$ cat src/rtl/pipe_hazard_pkg.sv
// Shared types for the pipeline hazard scheduler: tracker entry, forwarding-select
// encoding and the per-stage match helper.
package pipe_hazard_pkg;

   localparam int REG_ADDR_W = 5;
   localparam logic [REG_ADDR_W-1:0] ZERO_REG = '0;

   typedef struct packed {
      logic                  v;
      logic [REG_ADDR_W-1:0] rd;
      logic                  ld;
   } hz_entry_t;

   typedef enum logic [1:0] {
      FWD_RF  = 2'd0,
      FWD_ALU = 2'd1,
      FWD_DM  = 2'd2,
      FWD_WB  = 2'd3
   } fwd_sel_e;

   // Register 0 is hardwired, so it can never be the subject of a RAW hazard.
   function automatic logic stage_match(input logic [REG_ADDR_W-1:0] rs,
                                        input logic                  use_rs,
                                        input hz_entry_t             entry);
      return use_rs & (rs != ZERO_REG) & entry.v & (entry.rd == rs);
   endfunction

endpackage

$ cat src/rtl/pipe_hazard_if.sv
// RF-stage instruction descriptor and hazard-control return path between the
// pipeline (master) and the hazard scheduler (slave).
interface pipe_hazard_if #(
   parameter int REG_ADDR_W  = 5,
   parameter int STALL_CNT_W = 16
);
   logic                   id_valid;
   logic [REG_ADDR_W-1:0]  id_rs1;
   logic [REG_ADDR_W-1:0]  id_rs2;
   logic                   id_uses_rs1;
   logic                   id_uses_rs2;
   logic [REG_ADDR_W-1:0]  id_rd;
   logic                   id_writes_rd;
   logic                   id_is_load;
   logic                   flush;
   logic                   stall;
   logic [1:0]             fwd_a_sel;
   logic [1:0]             fwd_b_sel;
   logic [STALL_CNT_W-1:0] stall_cnt;

   modport master (
      output id_valid, id_rs1, id_rs2, id_uses_rs1, id_uses_rs2,
             id_rd, id_writes_rd, id_is_load, flush,
      input  stall, fwd_a_sel, fwd_b_sel, stall_cnt
   );

   modport slave (
      input  id_valid, id_rs1, id_rs2, id_uses_rs1, id_uses_rs2,
             id_rd, id_writes_rd, id_is_load, flush,
      output stall, fwd_a_sel, fwd_b_sel, stall_cnt
   );
endinterface

$ cat src/rtl/pipe_hazard_cmp.sv
// Per-operand hazard comparator: matches one source against the EX/MEM/WB tracker.
// FORWARDING_EN selects bypassing (load-use stall only) instead of stall-on-any-match.
module pipe_hazard_cmp
   import pipe_hazard_pkg::*;
(
   input  logic [REG_ADDR_W-1:0] rs,
   input  logic                  use_rs,
   input  hz_entry_t             ex,
   input  hz_entry_t             mem,
   input  hz_entry_t             wb,
   output fwd_sel_e              fwd_sel,
   output logic                  stall_req
);

   logic match_ex, match_mem, match_wb;
   logic unused_ld;

   assign match_ex  = stage_match(rs, use_rs, ex);
   assign match_mem = stage_match(rs, use_rs, mem);
   assign match_wb  = stage_match(rs, use_rs, wb);
   assign unused_ld = &{1'b0, mem.ld, wb.ld};

`ifdef FORWARDING_EN
   // A load in EX has no result to bypass yet: it claims priority but leaves RF selected.
   always_comb begin
      // NOTE: every output gets a default first so no path leaves it unassigned (no latch).
      fwd_sel   = FWD_RF;
      stall_req = match_ex & ex.ld;
      if (match_ex) begin
         fwd_sel = ex.ld ? FWD_RF : FWD_ALU;
      end else if (match_mem) begin
         fwd_sel = FWD_DM;
      end else if (match_wb) begin
         fwd_sel = FWD_WB;
      end
   end
`else
   logic unused_ex_ld;
   assign unused_ex_ld = ex.ld;

   always_comb begin
      fwd_sel   = FWD_RF;
      stall_req = match_ex | match_mem | match_wb;
   end
`endif

endmodule

$ cat src/rtl/pipe_hazard_ctrl.sv
// Hazard scheduler for the IF/RF/ALU/DM/WB pipeline: owns the EX/MEM/WB destination
// tracker and the saturating stall counter. Behaviour switches on FORWARDING_EN.
module pipe_hazard_ctrl #(
   parameter int REG_ADDR_W  = pipe_hazard_pkg::REG_ADDR_W,
   parameter int STALL_CNT_W = 16
) (
   input logic          clk,
   input logic          reset,
   pipe_hazard_if.slave bus
);
   import pipe_hazard_pkg::*;

   hz_entry_t ex_q, ex_d;
   hz_entry_t mem_q, mem_d;
   hz_entry_t wb_q, wb_d;
   logic [STALL_CNT_W-1:0] stall_cnt_q, stall_cnt_d;

   fwd_sel_e sel_a, sel_b;
   logic     req_a, req_b;
   logic     active;
   logic     stall;

   pipe_hazard_cmp u_cmp_a (
      .rs        (bus.id_rs1),
      .use_rs    (bus.id_uses_rs1),
      .ex        (ex_q),
      .mem       (mem_q),
      .wb        (wb_q),
      .fwd_sel   (sel_a),
      .stall_req (req_a)
   );

   pipe_hazard_cmp u_cmp_b (
      .rs        (bus.id_rs2),
      .use_rs    (bus.id_uses_rs2),
      .ex        (ex_q),
      .mem       (mem_q),
      .wb        (wb_q),
      .fwd_sel   (sel_b),
      .stall_req (req_b)
   );

   // Flush outranks stall: a redirected instruction must never hold the front end.
   assign active = ~reset & bus.id_valid & ~bus.flush;
   assign stall  = active & (req_a | req_b);

   assign bus.stall     = stall;
   assign bus.fwd_a_sel = active ? sel_a : FWD_RF;
   assign bus.fwd_b_sel = active ? sel_b : FWD_RF;
   assign bus.stall_cnt = stall_cnt_q;

   always_comb begin
      ex_d        = '0;
      mem_d       = ex_q;
      wb_d        = mem_q;
      stall_cnt_d = stall_cnt_q;

      mem_d.v = ex_q.v & ~bus.flush;

      if (!(stall | bus.flush)) begin
         ex_d.v  = bus.id_valid & bus.id_writes_rd & (bus.id_rd != ZERO_REG);
         ex_d.rd = bus.id_rd;
         ex_d.ld = bus.id_is_load;
      end

      if (stall && (stall_cnt_q != '1)) begin
         stall_cnt_d = stall_cnt_q + STALL_CNT_W'(1);
      end

      // NOTE: synchronous reset is folded into the next-state logic, so the flops stay plain.
      if (reset) begin
         ex_d        = '0;
         mem_d       = '0;
         wb_d        = '0;
         stall_cnt_d = '0;
      end
   end

   // NOTE: state registers use non-blocking assignment so all flops update from pre-edge values.
   always_ff @(posedge clk) begin
      ex_q        <= ex_d;
      mem_q       <= mem_d;
      wb_q        <= wb_d;
      stall_cnt_q <= stall_cnt_d;
   end

endmodule

$ cat src/flat_wrapper.sv
// flat-port wrapper written by rule: the top's interface ports become plain ports
module pipe_hazard_ctrl_flat import pipe_hazard_pkg::*;
#(
   parameter int REG_ADDR_W  = pipe_hazard_pkg::REG_ADDR_W,
   parameter int STALL_CNT_W = 16
)
  (clk, reset, bus_id_valid, bus_id_rs1, bus_id_rs2, bus_id_uses_rs1, bus_id_uses_rs2, bus_id_rd, bus_id_writes_rd, bus_id_is_load, bus_flush, bus_stall, bus_fwd_a_sel, bus_fwd_b_sel, bus_stall_cnt);
  pipe_hazard_if #(.REG_ADDR_W(REG_ADDR_W), .STALL_CNT_W(STALL_CNT_W)) bus_i ();
  input logic clk;
  input logic reset;
  input wire logic [$bits(bus_i.id_valid)-1:0] bus_id_valid;
  input wire logic [$bits(bus_i.id_rs1)-1:0] bus_id_rs1;
  input wire logic [$bits(bus_i.id_rs2)-1:0] bus_id_rs2;
  input wire logic [$bits(bus_i.id_uses_rs1)-1:0] bus_id_uses_rs1;
  input wire logic [$bits(bus_i.id_uses_rs2)-1:0] bus_id_uses_rs2;
  input wire logic [$bits(bus_i.id_rd)-1:0] bus_id_rd;
  input wire logic [$bits(bus_i.id_writes_rd)-1:0] bus_id_writes_rd;
  input wire logic [$bits(bus_i.id_is_load)-1:0] bus_id_is_load;
  input wire logic [$bits(bus_i.flush)-1:0] bus_flush;
  output wire logic [$bits(bus_i.stall)-1:0] bus_stall;
  output wire logic [$bits(bus_i.fwd_a_sel)-1:0] bus_fwd_a_sel;
  output wire logic [$bits(bus_i.fwd_b_sel)-1:0] bus_fwd_b_sel;
  output wire logic [$bits(bus_i.stall_cnt)-1:0] bus_stall_cnt;
  assign bus_i.id_valid = bus_id_valid;
  assign bus_i.id_rs1 = bus_id_rs1;
  assign bus_i.id_rs2 = bus_id_rs2;
  assign bus_i.id_uses_rs1 = bus_id_uses_rs1;
  assign bus_i.id_uses_rs2 = bus_id_uses_rs2;
  assign bus_i.id_rd = bus_id_rd;
  assign bus_i.id_writes_rd = bus_id_writes_rd;
  assign bus_i.id_is_load = bus_id_is_load;
  assign bus_i.flush = bus_flush;
  assign bus_stall = bus_i.stall;
  assign bus_fwd_a_sel = bus_i.fwd_a_sel;
  assign bus_fwd_b_sel = bus_i.fwd_b_sel;
  assign bus_stall_cnt = bus_i.stall_cnt;
  pipe_hazard_ctrl #(.REG_ADDR_W(REG_ADDR_W), .STALL_CNT_W(STALL_CNT_W)) u_core (.clk(clk), .reset(reset), .bus(bus_i));
endmodule
$ cat config.mk
export PLATFORM = ihp-sg13g2
export DESIGN_NAME = pipe_hazard_ctrl_flat
export DESIGN_NICKNAME = d
export VERILOG_FILES = /design/src/rtl/pipe_hazard_pkg.sv /design/src/rtl/pipe_hazard_if.sv /design/src/rtl/pipe_hazard_cmp.sv /design/src/rtl/pipe_hazard_ctrl.sv /design/src/flat_wrapper.sv
export SDC_FILE = /design/constraint.sdc
export NUM_CORES = 1
export LEC_CHECK = 0
export ABC_CLOCK_PERIOD_IN_PS = 2700
export BUFFER_PORTS_ARGS = -buffer_cell sg13g2_buf_4
export CAP_MARGIN = 20
export CORE_MARGIN = 17
export CORE_UTILIZATION = 55
export CTS_BUF_LIST = sg13g2_buf_8
export DETAILED_ROUTE_END_ITERATION = 6
export MAX_ROUTING_LAYER = Metal4
export PLACE_DENSITY = 0.78
export RECOVER_POWER = 100
export SLEW_MARGIN = 20
export SYNTH_ARGS = -nofsm -noshare
export SYNTH_HDL_FRONTEND = slang
export SYNTH_HIERARCHICAL = 1
export SYNTH_SLANG_ARGS = --single-unit
$ cat constraint.sdc
create_clock -name clk -period 2.7 [get_ports clk]
set_input_delay 0.81 -clock clk [delete_from_list [all_inputs] [get_ports clk]]
set_output_delay 0.81 -clock clk [all_outputs]
set_load 0.03 [all_outputs]
==> flow_metrics.py, run 1 <==
metrics = {
    "sta": {
        "slew_headroom": 0.8843,
        "drv_fanout": 0,
        "max_freq_mhz": 395.8,
        "tightest_slew_ns": 0.2900,
        "slew_viol_final": 0,
        "setup_ws_ns": 0.1732,
        "setup_violations": 0,
        "final_hold_viol_count": 0,
        "period_share": 0.9359,
        "period_minus_slack_ns": 2.527,
        "finalClockSkew_ns": 0.004211,
        "rsz0062_at_grt": "false",
        "totalNegativeSetupSlack_ns": 0,
    },
    "worst_setup_path": {
        "max_stage_delay_ns": 0.16,
        "r2r_slack_ns": 0.98,
        "rr_startpoint": "u_core/mem_q[4]",
        "slowest_stage": "nor4_2",
        "crit_type": "in -> out",
        "end_kind": "primary output",
        "cp_max_fo": 4,
        "reg2reg_to": "u_core/bus.stall_cnt[10]",
        "crit_chain": "buf_1, xor2_1, nor4_2, nand3_1, a21oi_1, or2_1, and2_1, buf_2",
        "arrival_ns": 1.72,
        "reg2reg_depth": 10,
        "critPathRequiredTime_ns": 1.89,
        "cp-start-kind": "primary input",
    },
    "place": {
        "dpl_cell_area_um2": 4199,
        "preCtsSetupSlack_ns": 0.1973,
        "port_buffers": 38,
        "gp_congestion": 0.6275,
        "hpwl_mm": 4.740,
    },
    "floorplan": {
        "die_height_um": 113.2,
        "row_count": 20,
        "core_um2": 5951,
        "start_util": 0.5790,
        "die_area_um2": 12800,
        "tap_cells": 0,
        "die_width_um": 113.2,
        "pin_count": 44,
    },
    "grt": {
        "grt_pass1_wl_mm": 9.756,
        "gr-usage-all-layers": 0.09724,
        "grt_max_degree": 9,
        "grt_overflow": 0,
        "grt_pass1_vias": 1642,
        "grt_antenna_before_repair": 0,
    },
    "outcome": {
        "status": "finished clean",
    },
    "drt": {
        "totalWireLength_mm": 5.974,
        "wire_per_inst_um": 21.49,
        "drtIter0Drc": 78,
        "firstDrtPassIters": 4,
        "vias_per_cell": 5.356,
        "vias": 1489,
        "ant_nets": 0,
        "drc_errors": 0,
    },
    "clock_tree": {
        "cts_resized": 0,
        "clk_pin_slew_worst_paths_ns": 0.03,
        "numClockSinks": 34,
        "clock_latency_ns": 0.17,
        "cts_buffers": 9,
        "cts_root_buffer": "buf_8",
        "cts_setup_buffers": 0,
        "cts_tree": "done",
        "cts_hold_buf": 0,
        "clock_path_buffers": 2,
        "cts_max_level": 3,
    },
    "layout": {
        "multiInputGateArea_um2": 1598,
        "fillCellCount": 290,
        "diodes": 0,
        "final_cell_mix": "dfrbpq_1 (34), tiehi (34), xor2_1 (25)",
        "final_area_um2": 4264,
        "synthToLayoutAreaGrowth_pct": 23.75,
        "final_nets": 297,
        "layout-drive-gt1-share": 0.1367,
        "fin_util": 0.7165,
        "register_area_um2": 1666,
    },
    "flow_run": {
        "maxCapViolCount": 0,
    },
    "pwr": {
        "ir_drop_v": 0.002344,
        "p_leak_nw": 127.7,
        "cellPowerDensity_nw_per_um2": 269.8,
    },
    "min_path": {
        "min_path_cells": 1,
        "min_from": "u_core/ex_q[6]",
        "hold_path_end": "u_core/mem_q[6]",
        "hold_class": "reg -> reg",
    },
    "yosys": {
        "syn_area_um2": 3446,
        "yosysWarnings": 6,
        "synth_cells": 194,
        "avgSynthCellArea_um2": 17.76,
    },
}
==> power by group <==
group,switching (mW),internal (mW),total (mW)
Combinational,0.0322,0.0319,0.0641
Clock,0.141,0.251,0.392
Sequential,0.00413,0.690,0.694
==> worst max-delay path, delay by kind of cell <==
kind / cells / cell delay (ns)
and+or+nand+nor: 4 / 0.48
xor gates and xnor gates: 1 / 0.13
AOI/OAI and AO/OA: 1 / 0.08
buffers and inverters: 2 / 0.22
==> layer usage <==
layer,vias to the layer above,routed length (um),track usage
Metal1,823,-,-
Metal2,643,3063,0.1678
Metal3,23,2801,0.1175
Metal4,0,109,0
Metal5,-,0,-
==> worst max-delay path by stage <==
stage             startpoint   endpoint  slack (ns)  cells after the start
2_1_floorplan  bus_id_rs1[1]  bus_stall        0.33                      7
3_3_place_gp   bus_id_rs1[0]  bus_stall        0.20                      8
3_5_place_dp   bus_id_rs1[2]  bus_stall        0.20                      8
4_1_cts        bus_id_rs1[1]  bus_stall        0.20                      8
5_1_grt        bus_id_rs2[1]  bus_stall        0.06                      8
6_report       bus_id_rs2[1]  bus_stall        0.17                      8
==> registers in the layout, summed over array words and instances (netlist names) <==
| register | flops |
|---|---|
| u_core/mem_q | 6 |
| u_core/ex_q | 6 |
| u_core/wb_q | 6 |
| u_core/bus.stall_cnt | 16 |
==> layout make-up <==
type | count | share of cell area
Clock buffer | 9 | 0.04979
Clock inverter | 6 | 0.007660
Inverter | 5 | 0.006383
Multi-Input combinational cell | 143 | 0.3749
Sequential cell | 34 | 0.3906
Tie cell | 38 | 0.06468
Timing Repair Buffer | 43 | 0.1060
==> metrics by stage <==
step | cells | hold WS [ns] | power (mW)
after CTS | 278 | 0.2965 | 1.158
after floorplan | 229 | 0.2628 | 0.7372
after global placement | 263 | 0.2873 | 0.7632
final | 278 | 0.2921 | 1.150
after detailed placement | 263 | 0.2891 | 0.7643
after global routing | 278 | 0.3134 | 1.188
Power figures use the tool's default switching activity.
==> run 2: changes to the inputs <==
- CELL_PAD_IN_SITES_DETAIL_PLACEMENT: default -> 0
- CELL_PAD_IN_SITES_GLOBAL_PLACEMENT: default -> 1
- CORE_UTILIZATION: 55 -> 49
- PLACE_DENSITY: 0.78 -> 0.85
- SKIP_LAST_GASP: default -> 1
==> run 2 against run 1 <==
Effect of this change:
- worst hold slack worse by 0.011 ns
- sequential power about the same
- setup slack worse by 0.022 ns
- critical path depth unchanged
- final cell count unchanged
- via count down 0.54%
- total power up 0.39%
- clock power about the same
- clock skew down 0.0020 ns
- critical path type unchanged
- final area up 0.13%
==> flow_metrics.py, run 2 (synthesis gave the netlist of run 1 again) <==
metrics = {
    "layout": {
        "fin_util": 0.6440,
        "layout-drive-gt1-share": 0.1367,
        "final_cell_mix": "dfrbpq_1 (34), tiehi (34), xor2_1 (25)",
        "final_area_um2": 4269,
        "largest_reg_flops": 16,
        "final_nets": 297,
        "diodes": 0,
        "synthToLayoutAreaGrowth_pct": 23.91,
    },
    "clock_tree": {
        "clock_latency_ns": 0.17,
        "clock_path_buffers": 2,
        "clk_pin_slew_worst_paths_ns": 0.03,
        "cts_buffers": 9,
        "cts_tree": "done",
        "cts_max_level": 3,
        "cts_root_buffer": "buf_8",
        "cts_setup_buffers": 0,
        "cts_hold_buf": 0,
        "cts_resized": 0,
        "numClockSinks": 34,
    },
    "floorplan": {
        "start_util": 0.5197,
        "die_area_um2": 13890,
        "die_width_um": 117.9,
        "core_um2": 6630,
        "pin_count": 44,
        "row_count": 21,
        "tap_cells": 0,
        "die_height_um": 117.9,
    },
    "pwr": {
        "ir_drop_v": 0.002534,
        "cellPowerDensity_nw_per_um2": 270.5,
        "p_leak_nw": 164.7,
    },
    "drt": {
        "drtIter0Drc": 46,
        "totalWireLength_mm": 6.374,
        "drc_errors": 0,
        "firstDrtPassIters": 4,
        "ant_nets": 0,
        "wire_per_inst_um": 22.93,
        "vias": 1481,
        "vias_per_cell": 5.327,
    },
    "grt": {
        "gr-usage-all-layers": 0.09218,
        "grt_antenna_before_repair": 0,
        "grt_pass1_wl_mm": 9.986,
        "grt_overflow": 0,
        "grt_max_degree": 9,
        "grt_pass1_vias": 1627,
    },
    "sta": {
        "slew_headroom": 0.8742,
        "totalNegativeSetupSlack_ns": 0,
        "slew_viol_final": 0,
        "max_freq_mhz": 392.4,
        "setup_violations": 0,
        "fin_hold_ws_ns": 0.2815,
        "rsz0062_at_grt": "false",
        "final_hold_viol_count": 0,
        "tightest_slew_ns": 0.3155,
        "drv_fanout": 0,
        "period_minus_slack_ns": 2.548,
        "setup_ws_ns": 0.1516,
        "period_share": 0.9439,
        "finalClockSkew_ns": 0.002199,
    },
    "place": {
        "dpl_cell_area_um2": 4199,
        "hpwl_mm": 5.065,
        "gp_congestion": 0.6139,
        "preCtsSetupSlack_ns": 0.1836,
        "port_buffers": 38,
    },
    "flow_run": {
        "maxCapViolCount": 0,
    },
    "worst_setup_path": {
        "end_kind": "primary output",
        "max_stage_delay_ns": 0.17,
        "crit_type": "in -> out",
        "critPathRequiredTime_ns": 1.89,
        "reg2reg_depth": 10,
        "slowest_stage": "nor4_2",
        "cp-start-kind": "primary input",
        "rr_startpoint": "u_core/wb_q[4]",
        "r2r_slack_ns": 0.97,
        "cp_max_fo": 4,
        "reg2reg_to": "u_core/bus.stall_cnt[9]",
        "crit_chain": "buf_4, xor2_1, nor4_2, nand3_1, a21oi_1, or2_1, and2_1, buf_1",
        "arrival_ns": 1.74,
    },
    "min_path": {
        "hold_class": "reg -> reg",
        "hold_path_end": "u_core/mem_q[6]",
        "min_path_cells": 1,
        "min_from": "u_core/ex_q[6]",
    },
    "outcome": {
        "status": "finished clean",
    },
}
## run 2: cell types whose count changed in the layout (fill, tap and decap cells not counted)
cell | previous run | this run
buf_2 | 1 | 0
buf_4 | 19 | 20
## run 2: layer usage
metal	vias to the layer above	wire, um	part of all wire	GRT usage
Metal4	0	68	0.011	0.0006810
Metal2	643	3348	0.53	0.1604
Metal1	819	-	-	-
Metal5	-	0	0	-
Metal3	19	2957	0.46	0.1098
## run 2: layout make-up
cell class                 count  area, um^2
inverter                       5       27.22
fill                         363        2361
multi-input combinational    143        1598
timing repair buffer          43       457.2
sequential                    34        1666
clock inverter                 6       32.66
clock buffer                   9       212.3
tie                           38       275.8
## run 2: worst max path at each step
stage,from,to,slack (ns),cells after the start
finish,bus_id_rs1[1],bus_stall,0.15,8
floorplan,bus_id_rs1[1],bus_stall,0.33,7
global placement,bus_id_rs1[0],bus_stall,0.18,8
global route,bus_id_rs1[0],bus_stall,0.04,8
detailed placement,bus_id_rs1[0],bus_stall,0.18,8
CTS,bus_id_rs1[0],bus_stall,0.18,8
## run 2: stage by stage
stage	power, mW	cells
global placement	0.7639	263
CTS	1.164	278
detailed placement	0.7652	263
finish	1.155	278
global route	1.191	278
floorplan	0.7372	229
## run 2: report_power, final
group / total, mW / switching, mW / internal [mW]
Sequential: 0.694 / 0.00424 / 0.690
Clock: 0.395 / 0.144 / 0.251
Combinational: 0.0652 / 0.0328 / 0.0323
Total: 1.15 / 0.181 / 0.973
## run 2: worst max-delay path: cells and delay by family
| kind | cells | cell delay [ns] |
|---|---|---|
| and+or+nand+nor | 4 | 0.50 |
| buffers and inverters | 2 | 0.22 |
| xor gates and xnor gates | 1 | 0.12 |
| AOI/OAI and AO/OA | 1 | 0.08 |
==> run 3: changes to the inputs <==
- CORE_UTILIZATION: 49 -> 48
- SYNTH_HIERARCHICAL: 1 -> default
==> run 3 against run 2 <==
Effect of this change:
- combinational power up 3%
- synthesized cell count increased by 13%
- largest cell class is now multi-input gates
- wire length decreased by 2.2%
- final area increased by 5.8%
- sequential power about the same
- via count increased by 7.8%
- fmax rose by 0.25%
- setup slack better by 0.0063 ns
- clock power about the same
- largest power group unchanged
- clock-buffer cell count is the same
- worst hold slack gained 0.00060 ns
==> flow_metrics.py, run 3 <==
metrics = {
    "drt": {
        "totalWireLength_mm": 6.234,
        "wl_metal3_mm": 2.882,
        "drc_errors": 0,
        "route.layer.metal2.wl_mm": 3.328,
        "vias_per_cell": 5.168,
        "vias": 1597,
        "dr_wl_metal4_um": 23,
        "firstDrtPassIters": 4,
        "ant_nets": 0,
        "drtIter0Drc": 46,
        "wire_per_inst_um": 20.17,
    },
    "sta": {
        "setup_violations": 0,
        "max_freq_mhz": 393.4,
        "period_share": 0.9415,
        "tightest_slew_ns": 0.3130,
        "drv_fanout": 0,
        "final_hold_viol_count": 0,
        "slew_viol_final": 0,
        "totalNegativeSetupSlack_ns": 0,
        "setup_ws_ns": 0.1578,
        "finalClockSkew_ns": 0.004351,
        "fin_hold_ws_ns": 0.2821,
        "rsz0062_at_grt": "false",
        "slew_headroom": 0.8752,
        "period_minus_slack_ns": 2.542,
    },
    "place": {
        "gp_congestion": 0.6111,
        "preCtsSetupSlack_ns": 0.1224,
        "port_buffers": 38,
        "dp.cells": 294,
        "hpwl_mm": 5.069,
    },
    "yosys": {
        "dominantRegCellSynth": "dfrbpq_1",
        "syn_area_um2": 3589,
        "synth_area_leader_cell": "dfrbpq_1",
        "synth_cells": 220,
        "yosys.cell_count.top_type": "dfrbpq_1",
        "avgSynthCellArea_um2": 16.31,
        "synth_top_area_share": 0.4641,
        "ys_seq_area_frac": 0.4641,
        "ys_top_cells_by_area": "dfrbpq_1 (46%), xor2_1 (9.7%), mux2_1 (5.6%)",
        "ys_top_cells_by_count": "dfrbpq_1 (34), xor2_1 (24), nor2_1 (23)",
        "synth_seq_cells": 34,
        "synth_cell_types": 31,
        "yosysWarnings": 1,
    },
    "floorplan": {
        "core_um2": 7145,
        "start_util": 0.5023,
        "die_area_um2": 14510,
        "tap_cells": 0,
        "row_count": 22,
        "die_width_um": 120.5,
        "pin_count": 44,
        "die_height_um": 120.5,
    },
    "worst_setup_path": {
        "cp_max_fo": 4,
        "critPathRequiredTime_ns": 1.89,
        "end_kind": "primary output",
        "crit_type": "in -> out",
        "cp-start-kind": "primary input",
        "arrival_ns": 1.73,
    },
    "layout": {
        "synthToLayoutAreaGrowth_pct": 25.88,
        "fillCellCount": 396,
        "fin_util": 0.6323,
        "diodes": 0,
        "final_nets": 328,
        "layout-drive-gt1-share": 0.1100,
        "final_cell_mix": "dfrbpq_1 (34), tiehi (34), buf_1 (26)",
        "fin_cells": 309,
        "largest_reg_flops": 16,
    },
    "min_path": {
        "hold_class": "reg -> reg",
    },
    "pwr": {
        "ir_drop_v": 0.001652,
        "cellPowerDensity_nw_per_um2": 256.4,
        "p_leak_nw": 183.2,
    },
    "clock_tree": {
        "clock_latency_ns": 0.17,
        "cts_tree": "done",
        "numClockSinks": 34,
        "cts_max_level": 3,
        "cts_hold_buf": 0,
        "clock_path_buffers": 2,
        "cts_buffers": 9,
        "clk_pin_slew_worst_paths_ns": 0.03,
        "cts_root_buffer": "buf_8",
    },
    "grt": {
        "grt_pass1_wl_mm": 9.979,
        "grt_overflow": 0,
        "grt_antenna_before_repair": 0,
        "gr-usage-all-layers": 0.08727,
        "grt_pass1_vias": 1666,
        "grt_max_degree": 9,
    },
    "outcome": {
        "status": "finished clean",
    },
    "flow_run": {
        "maxCapViolCount": 0,
    },
}
run 3: what timing repair did:
item | in CTS | in global routing
gates resized for setup | 0 | 1
setup endpoints to repair | 0 | 1
setup buffers | 0 | 0
run 3: final timing paths:
path	from	end	slack, ns	depth (start not counted)
max reg2reg	u_core.ex_q[2]	u_core.bus.stall_cnt[6]	0.99	9
min	u_core.ex_q[6]	u_core.mem_q[6]	0.28	1
max	bus_id_rs1[2]	bus_stall	0.16	8
min reg2reg	u_core.ex_q[6]	u_core.mem_q[6]	0.28	1
run 3: per-layer routing:
metal | vias up | global-route usage | share of wire
Metal5 | - | - | 0
Metal4 | 0 | 0 | 0.0037
Metal3 | 4 | 0.1049 | 0.46
Metal2 | 693 | 0.1515 | 0.53
Metal1 | 900 | - | -
run 3: cell families after synthesis:
kind of cell,after synthesis,synth area share
simple gates,100,0.2583
buf+inv,27,0.05056
flops,34,0.4641
xor+xnor,30,0.1213
compound gates,16,0.04599
mux,11,0.05561
other cells,2,0.004045
run 3: where the power goes:
part	switching (mW)	total (mW)	internal (mW)
clock	0.146	0.397	0.251
sequential	0.00407	0.694	0.690
combinational	0.0345	0.0671	0.0325
run 3: layout make-up:
type | instances | area (um^2) | share of cell area
inverter | 17 | 94.35 | 0.02088
multi-input combinational | 157 | 1729 | 0.3827
clock inverter | 6 | 32.66 | 0.007229
sequential | 34 | 1666 | 0.3687
tie | 38 | 275.8 | 0.06104
timing repair buffer | 48 | 508.0 | 0.1124
clock buffer | 9 | 212.3 | 0.04699
run 3: worst max-delay path, stage by stage:
cell     delay (ns)
buf_4          0.07
xor2_1         0.09
nor4_1         0.19
a22oi_1        0.14
a21oi_1        0.13
o21ai_1        0.12
inv_1          0.06
buf_4          0.11
run 3: stage by stage:
step                area, um^2  power, mW
floorplan                 3850     0.7365
global placement          4387     0.7652
detailed placement        4387     0.7661
global route              4518      1.194
finish                    4518      1.158
CTS                       4632      1.166
